$ cat config.mk
export PLATFORM = asap7
export DESIGN_NAME = un_striping_n
export DESIGN_NICKNAME = d
export VERILOG_FILES = /design/src/rtl/un_striping_n.sv
export SDC_FILE = /design/constraint.sdc
export NUM_CORES = 1
export LEC_CHECK = 0
export ABC_AREA = 1
export BUFFER_PORTS_ARGS = -buffer_cell BUFx2_ASAP7_75t_R
export CAP_MARGIN = 15
export CORE_MARGIN = 1.2
export CORE_UTILIZATION = 40
export CORNER = TC
export DETAILED_ROUTE_END_ITERATION = 10
export PLACE_DENSITY = 0.58
export SETUP_SLACK_MARGIN = 40.0
export SYNTH_ARGS = -nofsm -noshare
export SYNTH_HDL_FRONTEND = slang
export SYNTH_SLANG_ARGS = --single-unit
export TNS_END_PERCENT = 20
$ cat constraint.sdc
# times in ps, capacitances in fF
create_clock -name clk_2f -period 360 [get_ports clk_2f]
set_clock_uncertainty 5 [all_clocks]
set_input_delay 108 -clock clk_2f [delete_from_list [all_inputs] [get_ports clk_2f]]
set_output_delay 108 -clock clk_2f [all_outputs]
set_load 0.5 [all_outputs]
$ cat src/rtl/un_striping_n.sv
// Round-robin merge of LANES striped lanes into one word stream.
// Each lane is buffered in its own small FIFO so lanes may arrive skewed or bursty.

module un_striping_n_fifo #(
    parameter int WIDTH = 32,
    parameter int DEPTH = 4
) (
    input  logic             clk_2f,
    input  logic             reset,
    input  logic             wr_valid,
    input  logic [WIDTH-1:0] wr_data,
    input  logic             pop,
    output logic [WIDTH-1:0] head,
    output logic             empty,
    output logic             overflow
);
    localparam int AW = $clog2(DEPTH);
    localparam logic [AW:0] CAP = (AW+1)'(DEPTH);

    logic [WIDTH-1:0] mem [DEPTH];
    logic [AW-1:0]    wptr;
    logic [AW-1:0]    rptr;
    logic [AW:0]      count;
    logic             wr;

    // A full FIFO still accepts a word when its head leaves on the same edge.
    assign wr    = wr_valid && ((count < CAP) || pop);
    assign empty = (count == '0);
    assign head  = mem[rptr];

    always_ff @(posedge clk_2f) begin
        if (reset) begin
            wptr     <= '0;
            rptr     <= '0;
            count    <= '0;
            overflow <= 1'b0;
        end else begin
            if (wr) begin
                mem[wptr] <= wr_data;
                wptr      <= wptr + 1'b1;
            end
            if (pop)
                rptr <= rptr + 1'b1;
            case ({wr, pop})
                2'b10:   count <= count + 1'b1;
                2'b01:   count <= count - 1'b1;
                default: count <= count;
            endcase
            if (wr_valid && !wr)
                overflow <= 1'b1;
        end
    end
endmodule

module un_striping_n #(
    parameter int WIDTH = 32,
    parameter int LANES = 4,
    parameter int DEPTH = 4
) (
    input  logic                     clk_2f,
    input  logic                     reset,
    input  logic [LANES*WIDTH-1:0]   lane_data,
    input  logic [LANES-1:0]         lane_valid,
    output logic [WIDTH-1:0]         data_out,
    output logic                     valid_out,
    output logic [$clog2(LANES)-1:0] lane_ptr,
    output logic [LANES-1:0]         overflow
);
    localparam int PW = $clog2(LANES);

    logic [LANES-1:0][WIDTH-1:0] heads;
    logic [LANES-1:0]            empty;
    logic [LANES-1:0]            pop;

    for (genvar i = 0; i < LANES; i++) begin : g_lane
        // Only the lane under the pointer may pop, which keeps output order strict.
        assign pop[i] = (lane_ptr == PW'(i)) && !empty[i];

        un_striping_n_fifo #(.WIDTH(WIDTH), .DEPTH(DEPTH)) u_fifo (
            .clk_2f   (clk_2f),
            .reset    (reset),
            .wr_valid (lane_valid[i]),
            .wr_data  (lane_data[i*WIDTH +: WIDTH]),
            .pop      (pop[i]),
            .head     (heads[i]),
            .empty    (empty[i]),
            .overflow (overflow[i])
        );
    end

    always_ff @(posedge clk_2f) begin
        if (reset) begin
            data_out  <= '0;
            valid_out <= 1'b0;
            lane_ptr  <= '0;
        end else if (|pop) begin
            data_out  <= heads[lane_ptr];
            valid_out <= 1'b1;
            lane_ptr  <= lane_ptr + 1'b1;
        end else begin
            valid_out <= 1'b0;
        end
    end
endmodule

==> flow_metrics.py, run 1 <==
metrics = {
    "outcome": {
        "outcome": "finished, final reports clean",
    },
    "route": {
        "drc_errors": 0,
        "drt-vias-per-instance": 7.21,
        "routed_wl_um": 9310,
        "antenna_left": 0,
        "via_count": 27119,
        "wl_m2_um": 4260,
        "firstDrtPassIters": 4,
        "m3_wirelength_um": 4120,
        "route.m4.wl_um": 683,
        "drtIter0Drc": 449,
        "wl_per_cell_um": 2.48,
    },
    "synth": {
        "ys_seq_elements": 587,
        "ys_types": 26,
        "yosysSeqAreaShare_pct": 40.9,
        "syn_nets": 3476,
        "syn_area_sq_um": 418,
        "ys.flop_type": "DFFHQNx1",
        "synthArstFlopShare_pct": 0,
        "synth_area_leader_cell": "DFFHQNx1",
        "synth_cells": 3342,
        "synth_area_leaders": "DFFHQNx1 41%, NAND2x1 14%, OAI21x1 9.1%",
        "synth_top_cell_area_share_pct": 40.9,
        "yosys_warnings": 1,
        "synth_area_per_cell_sq_um": 0.125,
    },
    "cts": {
        "cts_buffers": 35,
        "clk_latency_ps": 97,
        "path_clk_slew_ps": 22,
        "cts_tree": "done",
        "cts_hold_buffers": 0,
        "htreeDepth": 2,
        "numClockSinks": 587,
        "cts.path.max_buffers": 3,
        "clockRootBuffer": "BUFx8",
    },
    "global_route": {
        "grt_pass1_wl_um": 13900,
        "globalRoutem3Util_pct": 16.8,
        "grt_usage_pct": 9.18,
        "grt_pass1_vias": 23587,
        "m4_usage_pct": 2.11,
        "overflow": 0,
        "use_m2_pct": 24.3,
        "busiest_layer": "M2",
        "grt_max_degree": 87,
    },
    "min_path": {
        "min_from": "lane_data[108]",
        "hold_class": "in2reg",
    },
    "timing": {
        "slew_headroom_pct": 53.8,
        "tightest_slew_ps": 148,
        "rsz0062_at_grt": "true",
        "setup_tns_ps": 0,
        "fin_ws_ps": 38.3,
        "hold_violations": 0,
        "fmax_mhz": 3110,
        "fin_crit_sh_pct": 89.4,
        "slew_violations": 0,
        "setup_viol_count_final": 0,
        "layout_min_cycle_time_ps": 322,
    },
    "die": {
        "rows": 119,
        "io_pins": 173,
        "start_util_pct": 40.3,
        "die_w_um": 34.7,
        "die_area_sq_um": 1210,
        "core_area_sq_um": 1040,
        "fp.dieH_um": 34.7,
    },
    "power": {
        "total_leakage_power_nw": 393,
        "p_per_area_nw_per_um2": 19200,
        "ir_worst_vdd_uv": 6910,
        "fin_total_pwr_mw": 8.69,
    },
    "layout": {
        "layout_commonest_cell": "NAND2x1",
        "regArea_sq_um": 171,
        "drive_gt1_share_pct": 20.6,
        "antennaDiodeCount": 0,
        "fin_area_sq_um": 452,
        "multi_input_area_sq_um": 217,
        "mostFrequentLayoutCells": "658 x NAND2x1, 580 x DFFHQNx1, 328 x OAI21x1",
        "fillers": 5386,
        "layout.nets": 3570,
        "area_growth_pct": 8.00,
    },
    "setup_path": {
        "slowest_stage": "DFFHQNx1",
        "crit_type": "reg2reg",
        "path_max_fanout": 38,
        "r2r-start": "lane_ptr[1]$_SDFFE_PP0P_",
        "critical_path.endpoint_type": "flop",
        "startpoint_type": "flop",
        "critPathMostFrequentCell": "NAND2x2",
        "worstPathCellList": "BUFx3, NAND2x2, AOI21x1, NAND2x1, INVx2, AND3x1, BUFx10, NAND2x2, OAI21x1",
        "worstSetupStartpoint": "lane_ptr[1]$_SDFFE_PP0P_",
        "worstPathArrival_ps": 403,
        "required_ps": 441,
        "critPathMaxStageDelay_ps": 60,
    },
    "flow_run": {
        "cap_viol_max_count": 0,
    },
    "placed_design": {
        "io_buffers": 172,
        "dp_slack_ps": 16.2,
        "dpl_cell_area_sq_um": 434,
        "hpwl_um": 6580,
        "place_congestion": 0.553,
    },
}
-- synth_stat cells (2+ instances only) --
library cell and n:
BUFx4 6, BUFx2 189, BUFx3 29, XOR2x2 5
DFFHQNx1 587, NAND2x1 669, NOR2x1 310, BUFx5 2
INVx1 302, AND3x1 54, NAND2x2 10, AO21x1 265
OA21x2 305, BUFx4f 2, AOI21x1 208, AND2x2 9
XNOR2x2 2, NOR2x2 4, OAI21x1 328, OR2x2 4
NAND3x1 5, OR3x1 43
-- logic make-up after synthesis --
group / synth area share (%)
compound gates: 28.0
xor+xnor: 0.268
buf+inv: 7.35
flops: 40.9
simple gates: 23.5
-- stage by stage --
stage	cells	utilization (%)	hold slack [ps]
2_1_floorplan	3342	-	45.2
6_report	3759	43.5	28.5
5_1_grt	3759	43.5	20.8
4_1_cts	3746	43.3	21.6
3_3_place_gp	3681	41.8	46.8
3_5_place_dp	3681	41.8	47.0
-- metal layers --
layer	up-vias	part of all wire [%]
M1	10916	-
M2	15046	46
M3	1006	44
M4	151	7.3
M5	0	2.7
M6	0	0
M7	-	0
-- flip-flops by register name, indices dropped and copies added, names as in the netlist, named ones only --
register	flops
g_lane.u_fifo.rptr	8
g_lane.u_fifo.wptr	8
g_lane.u_fifo.mem	512
g_lane.u_fifo.overflow	4
g_lane.u_fifo.count	12
data_out	32
lane_ptr	2
valid_out	1
-- where the power goes --
part           switching (mW)  internal (mW)  total [mW]  leakage, nW
Sequential              0.511           3.30        3.82          133
Clock                   0.707          0.844        1.55         22.9
Combinational            1.81           1.51        3.32          237
Total                    3.02           5.66        8.69          393
-- area by class of cell --
class / count / share of cell area [%]
clock inverters: 7 / 0.181
multi-input cells: 2223 / 48.0
well taps: 298 / 1.92
clock buffers: 55 / 3.19
inverters: 304 / 2.99
repair buffers: 285 / 5.75
flip-flops and latches: 587 / 37.9
-- worst max-delay path: cells and delay by family (launching register included) --
kind                   cells  cell delay (ps)
AND/OR/NAND/NOR            4               99
buffers and inverters      3               82
flip-flops                 1               60
AO/OA/AOI/OAI              2               33
-- repair_timing --
item | in CTS | in global routing
gates cloned | 0 | 1
pin swaps | 0 | 1
resized for setup | 4 | 18
setup endpoints to repair | 17 | 170
setup buffers | 3 | 12
-- final timing paths --
| kind | end | slack [ps] | cells past startpoint |
|---|---|---|---|
| hold reg to reg | g_lane[0].u_fifo.mem[1][21]$_DFFE_PP_ | 46 | 1 |
| hold / removal | g_lane[3].u_fifo.mem[0][12]$_DFFE_PP_ | 29 | 2 |
| setup reg to reg | g_lane[0].u_fifo.mem[1][11]$_DFFE_PP_ | 38 | 9 |
| setup / recovery | g_lane[0].u_fifo.mem[1][11]$_DFFE_PP_ | 38 | 9 |
Power figures use the tool's default switching activity.
==> run 2, diff against run 1 <==
SYNTH_HIERARCHICAL = 1   (was not set)
SYNTH_MINIMUM_KEEP_SIZE = 0   (was not set)
==> flow_metrics.py, run 2 <==
metrics = {
    "layout": {
        "regArea_sq_um": 171,
        "multi_input_area_sq_um": 222,
        "antennaDiodeCount": 0,
        "fillers": 5527,
        "stdcell_count": 3749,
        "largest_register_ffs": 512,
        "regMostFlops": "g_lane.u_fifo/mem",
        "layout.nets": 3552,
        "drive_gt1_share_pct": 15.4,
        "layout_commonest_cell": "OAI21x1",
        "mostFrequentLayoutCells": "596 x OAI21x1, 581 x DFFHQNx1, 516 x OR4x1",
        "reg_top3": "g_lane.u_fifo/mem (512), data_out (32), g_lane.u_fifo/count (12)",
        "area_growth_pct": 4.26,
    },
    "setup_path": {
        "worstPathCellList": "NAND2x1, NOR2x1, NOR3x2, OAI21x1, BUFx3, BUFx6f, OR4x1, OAI21x1",
        "required_ps": 431,
        "worstPathArrival_ps": 398,
        "critPathMaxStageDelay_ps": 66,
        "slowest_stage": "DFFHQNx1",
        "crit_type": "reg2reg",
        "critical_path.endpoint_type": "flop",
        "path_max_fanout": 56,
        "startpoint_type": "flop",
        "critPathMostFrequentCell": "OAI21x1",
    },
    "cts": {
        "path_clk_slew_ps": 16,
        "cts.path.max_buffers": 3,
        "clk_latency_ps": 97,
        "cts_buffers": 35,
        "cts_tree": "done",
        "clockRootBuffer": "BUFx8",
        "htreeDepth": 2,
        "numClockSinks": 587,
    },
    "timing": {
        "layout_min_cycle_time_ps": 327,
        "setup_viol_count_final": 0,
        "hold_violations": 0,
        "tightest_slew_ps": 188,
        "rsz0062_at_grt": "true",
        "slew_violations": 0,
        "setup_tns_ps": 0,
        "fin_crit_sh_pct": 90.7,
        "fmax_mhz": 3060,
        "slew_headroom_pct": 41.2,
    },
    "route": {
        "drc_errors": 0,
        "wl_per_cell_um": 3.05,
        "drt-vias-per-instance": 8.35,
        "antenna_left": 0,
        "firstDrtPassIters": 4,
        "routed_wl_um": 11400,
        "drtIter0Drc": 719,
        "via_count": 31286,
    },
    "die": {
        "start_util_pct": 40.5,
        "die_w_um": 35.7,
        "core_area_sq_um": 1090,
        "io_pins": 173,
        "rows": 122,
        "fp.dieH_um": 35.7,
        "die_area_sq_um": 1270,
    },
    "synth": {
        "synth_cells": 3389,
        "yosys_warnings": 36,
        "synthArstFlopShare_pct": 0,
        "ys_seq_elements": 587,
        "syn_area_sq_um": 442,
        "synth_area_per_cell_sq_um": 0.131,
        "synth_area_leader_cell": "DFFHQNx1",
        "synth_top_cell_area_share_pct": 38.7,
        "yosysSeqAreaShare_pct": 38.7,
        "synth.most_common_cell": "OAI21x1",
        "ys_types": 26,
        "synth_common_cells": "596 x OAI21x1, 587 x DFFHQNx1, 516 x OR4x1",
        "synth_area_leaders": "DFFHQNx1 39%, OAI21x1 16%, OR4x1 12%",
        "syn_nets": 3523,
        "ys.flop_type": "DFFHQNx1",
    },
    "placed_design": {
        "place_congestion": 0.570,
        "io_buffers": 172,
        "hpwl_um": 7470,
        "placedCellCount": 3663,
    },
    "global_route": {
        "grt_usage_pct": 10.4,
        "grt_pass1_vias": 27259,
        "grt_max_degree": 92,
        "overflow": 0,
        "grt_pass1_wl_um": 16700,
    },
    "outcome": {
        "outcome": "finished, final reports clean",
    },
    "flow_run": {
        "cap_viol_max_count": 0,
    },
    "power": {
        "total_leakage_power_nw": 394,
        "p_per_area_nw_per_um2": 17800,
        "ir_worst_vdd_uv": 5690,
    },
    "min_path": {
        "hold_class": "in2reg",
    },
}
## run 2: cell count changes after synthesis, moves of 32 or more
| cell | delta |
|---|---|
| OR3x1 | -39 |
| AOI21x1 | -158 |
| NAND2x1 | -429 |
| NOR2x1 | -224 |
| OR4x1 | +516 |
| BUFx12f | +49 |
| OAI21x1 | +268 |
| AO21x1 | +248 |
| INVx1 | -32 |
| AND2x2 | +59 |
| OA21x2 | -273 |
## run 2: power by group
group	total, mW	switching (mW)	internal [mW]
Clock	1.56	0.708	0.851
Sequential	3.78	0.523	3.25
Combinational	2.88	1.62	1.26
## run 2: timing repair
| action | in CTS | in global routing |
|---|---|---|
| hold buffers | 0 | 0 |
| gates resized for setup | 9 | 23 |
| setup buffers | 11 | 11 |
| gates cloned | 1 | 1 |
| hold endpoints to repair | 0 | 0 |
| pin swaps | 3 | 17 |
| endpoints found under the setup margin | 206 | 426 |
## run 2: worst max-delay path: cells and delay by family, from the launching register on
kind                   cells  cell delay, ps
buffers and inverters      2              57
AO/OA/AOI/OAI              2              29
AND/OR/NAND/NOR            4             124
flip-flops                 1              66
## run 2: path summary, 6_finish.rpt
| kind | startpoint | endpoint | slack [ps] | depth (start not counted) |
|---|---|---|---|---|
| hold / removal | reset | g_lane[1].u_fifo/count[0]$_SDFFE_PP0P_ | 39 | 2 |
| setup / recovery | g_lane[2].u_fifo/count[1]$_SDFFE_PP0P_ | g_lane[2].u_fifo/mem[1][15]$_DFFE_PP_ | 33 | 8 |
| setup reg to reg | g_lane[2].u_fifo/count[1]$_SDFFE_PP0P_ | g_lane[2].u_fifo/mem[1][15]$_DFFE_PP_ | 33 | 8 |
| hold reg to reg | g_lane[3].u_fifo/mem[3][27]$_DFFE_PP_ | g_lane[3].u_fifo/mem[3][27]$_DFFE_PP_ | 45 | 1 |
## run 2: per-stage QoR
step,total power [mW],setup slack [ps],hold slack [ps],area (sq um),util [%]
6_report,8.22,33.3,39.0,461,42.2
5_1_grt,8.47,24.9,35.4,461,42.2
2_1_floorplan,6.22,58.0,44.3,442,-
4_1_cts,8.21,24.7,32.9,459,42.0
3_3_place_gp,6.67,29.5,45.4,443,40.5
3_5_place_dp,6.69,24.4,45.8,443,40.5
## run 2: cell families (layout without fill, tap and decap cells)
kind of cell,Yosys count,count (layout),synth area share [%]
xor+xnor,4,4,0.145
compound gates,1192,1192,28.0
simple gates,987,987,22.0
buf+inv,619,673,11.2
flops,587,587,38.7
## run 2: final cells by class
class / instances / area share, %
multi-input cells: 2183 / 48.1
flip-flops and latches: 587 / 37.1
repair buffers: 331 / 6.85
clock buffers: 59 / 3.19
inverters: 280 / 2.74
well taps: 306 / 1.94
clock inverters: 3 / 0.0632
## run 2: per-layer routing
| metal | GRT usage, % | vias up | wire length (um) |
|---|---|---|---|
| M1 | - | 11920 | - |
| M2 | 25.5 | 17617 | 4600 |
| M3 | 21.1 | 1573 | 5560 |
| M4 | 2.52 | 176 | 1060 |
| M5 | 1.50 | 0 | 229 |
| M6 | 0 | 0 | 0 |
| M7 | 0 | - | 0 |
==> run 3, diff against run 2 <==
ABC_AREA = not set   (was 1)
==> flow_metrics.py, run 3 <==
metrics = {
    "die": {
        "fp.dieH_um": 34.6,
        "rows": 118,
        "core_area_sq_um": 1020,
        "die_w_um": 34.6,
        "io_pins": 173,
        "start_util_pct": 40.5,
        "die_area_sq_um": 1190,
    },
    "cts": {
        "numClockSinks": 587,
        "cts_buffers": 35,
        "cts_tree": "done",
        "path_clk_slew_ps": 16,
        "htreeDepth": 2,
        "cts_hold_buffers": 0,
        "cts.path.max_buffers": 3,
        "clk_latency_ps": 94,
        "clockRootBuffer": "BUFx8",
    },
    "layout": {
        "layout.nets": 3535,
        "drive_gt1_share_pct": 32.2,
        "area_growth_pct": 9.25,
        "regMostFlops": "g_lane.u_fifo/mem",
        "largest_register_ffs": 512,
        "reg_top3": "g_lane.u_fifo/mem (512), data_out (32), g_lane.u_fifo/count (12)",
        "layout_commonest_cell": "DFFHQNx1",
        "antennaDiodeCount": 0,
        "fillers": 5229,
        "mostFrequentLayoutCells": "581 x DFFHQNx1, 500 x NOR2x1, 455 x AO21x1",
    },
    "placed_design": {
        "place_congestion": 0.617,
        "hpwl_um": 6160,
        "io_buffers": 172,
        "dp_slack_ps": 12.1,
    },
    "synth": {
        "syn_area_sq_um": 414,
        "syn_nets": 3399,
        "synth_top_cell_area_share_pct": 41.4,
        "synth_area_leaders": "DFFHQNx1 41%, NOR2x1 11%, AO21x1 9.8%",
        "ys_seq_elements": 587,
        "synth.most_common_cell": "DFFHQNx1",
        "ys.flop_type": "DFFHQNx1",
        "synth_area_leader_cell": "DFFHQNx1",
        "synthArstFlopShare_pct": 0,
        "synth_common_cells": "587 x DFFHQNx1, 523 x NOR2x1, 465 x AO21x1",
        "synth_area_per_cell_sq_um": 0.127,
        "synth_cells": 3265,
        "yosys_warnings": 36,
        "yosysSeqAreaShare_pct": 41.4,
        "ys_types": 28,
    },
    "timing": {
        "fin_ws_ps": 23.3,
        "rsz0062_at_grt": "true",
        "fmax_mhz": 2970,
        "slew_violations": 0,
        "tightest_slew_ps": 138,
        "setup_viol_count_final": 0,
        "layout_min_cycle_time_ps": 337,
        "fin_crit_sh_pct": 93.5,
        "setup_tns_ps": 0,
        "hold_violations": 0,
        "slew_headroom_pct": 57.0,
    },
    "route": {
        "routed_wl_um": 9410,
        "route.m4.wl_um": 698,
        "antenna_left": 0,
        "m3_wirelength_um": 4150,
        "firstDrtPassIters": 4,
        "wl_m2_um": 4230,
        "wl_per_cell_um": 2.53,
        "drtIter0Drc": 623,
        "via_count": 27173,
        "drt-vias-per-instance": 7.30,
        "drc_errors": 0,
    },
    "power": {
        "switchingPower_mw": 3.01,
        "internal-power_mw": 6.35,
        "swShare_pct": 32.2,
        "p_per_area_nw_per_um2": 20700,
        "seq_power_share_pct": 44.3,
        "ir_worst_vdd_uv": 5680,
        "clockPowerShare_pct": 16.2,
        "total_leakage_power_nw": 419,
        "p_comb_share_pct": 39.5,
    },
    "global_route": {
        "grt_usage_pct": 8.81,
        "grt_max_degree": 129,
        "overflow": 0,
        "grt_pass1_vias": 23142,
        "grt_pass1_wl_um": 13300,
    },
    "setup_path": {
        "critical_path.endpoint_type": "flop",
        "worstPathArrival_ps": 406,
        "path_max_fanout": 54,
        "required_ps": 429,
        "startpoint_type": "flop",
        "crit_type": "reg2reg",
    },
    "outcome": {
        "outcome": "finished, final reports clean",
    },
    "flow_run": {
        "cap_viol_max_count": 0,
    },
    "min_path": {
        "hold_class": "in2reg",
    },
}
run 3: cell count changes after synthesis, moves of 100 or more:
| cell | delta |
|---|---|
| OR4x1 | -480 |
| BUFx2 | -110 |
| NOR2x1 | +437 |
| INVx1 | +122 |
| OA211x2 | +192 |
| OA21x2 | +100 |
| OAI21x1 | -584 |
| AO21x2 | +220 |
run 3: path summary, 6_finish.rpt:
| check | cells past startpoint | slack (ps) | from | to |
|---|---|---|---|---|
| hold reg to reg | 2 | 60 | g_lane[3].u_fifo/mem[3][25]$_DFFE_PP_ | g_lane[3].u_fifo/mem[3][25]$_DFFE_PP_ |
| setup / recovery | 8 | 23 | flop | data_out[1]$_SDFFE_PP0P_ |
| setup reg to reg | 8 | 23 | flop | data_out[1]$_SDFFE_PP0P_ |
| hold / removal | 2 | 33 | lane_data[61] | g_lane[1].u_fifo/mem[2][29]$_DFFE_PP_ |
run 3: kinds of logic after synthesis:
group,share of synthesized area (%)
AO/OA/AOI/OAI,25.7
XOR/XNOR,0.155
buffers and inverters,11.4
flip-flops,41.4
AND/OR/NAND/NOR,21.4
run 3: stage by stage:
step           std cells  power [mW]  area [sq um]  utilization [%]  hold slack, ps
3_3_place_gp        3606        7.78           422             41.3            60.2
2_1_floorplan       3265        7.28           417                -            58.6
6_report            3723        9.36           452             44.2            32.7
5_1_grt             3723        9.67           452             44.2            24.3
3_5_place_dp        3606        7.79           422             41.3            60.2
4_1_cts             3688        9.32           442             43.2            25.4
run 3: routing by layer:
layer  track usage (%)  vias up  part of all wire [%]
M1                   -    10905                     -
M4                1.89      174                   7.4
M3                16.2     1079                    44
M2                22.9    15015                    45
M5                2.17        0                   3.5
M7                   0        -                     0
M6                   0        0                     0
run 3: power groups by stage:
stage          Combinational (mW)  Clock, mW  Sequential [mW]
2_1_floorplan                3.12          0             4.16
3_3_place_gp                 3.57          0             4.21
3_5_place_dp                 3.59          0             4.20
4_1_cts                      3.65       1.54             4.13
5_1_grt                      3.88       1.59             4.19
6_report                     3.70       1.52             4.15
run 3: timing repair:
action,in CTS,in global routing
setup buffers,10,16
endpoints found under the hold margin,0,0
pin swaps,4,15
setup endpoints to repair,367,491
gates cloned,9,19
resized for setup,56,104
run 3: final cells by class:
cell class                      instances  area [sq um]  share of cell area, %
Timing Repair Buffer                  333          37.9                   8.38
Inverter                              400          17.7                   3.91
Sequential cell                       587           171                   37.9
Clock inverter                         12          1.72                  0.381
Multi-Input combinational cell       2044           201                   44.5
Clock buffer                           51          13.5                   2.99
Tap cell                              296          8.63                   1.91
run 3: worst max-delay path: stages, from the launching register on:
cell,delay [ps]
DFFHQNx3,84
BUFx12f,32
NAND2x1,19
OA211x2,29
AO21x1,24
NAND2x1,13
OA211x2,42
OR4x1,41
AOI21x1,12
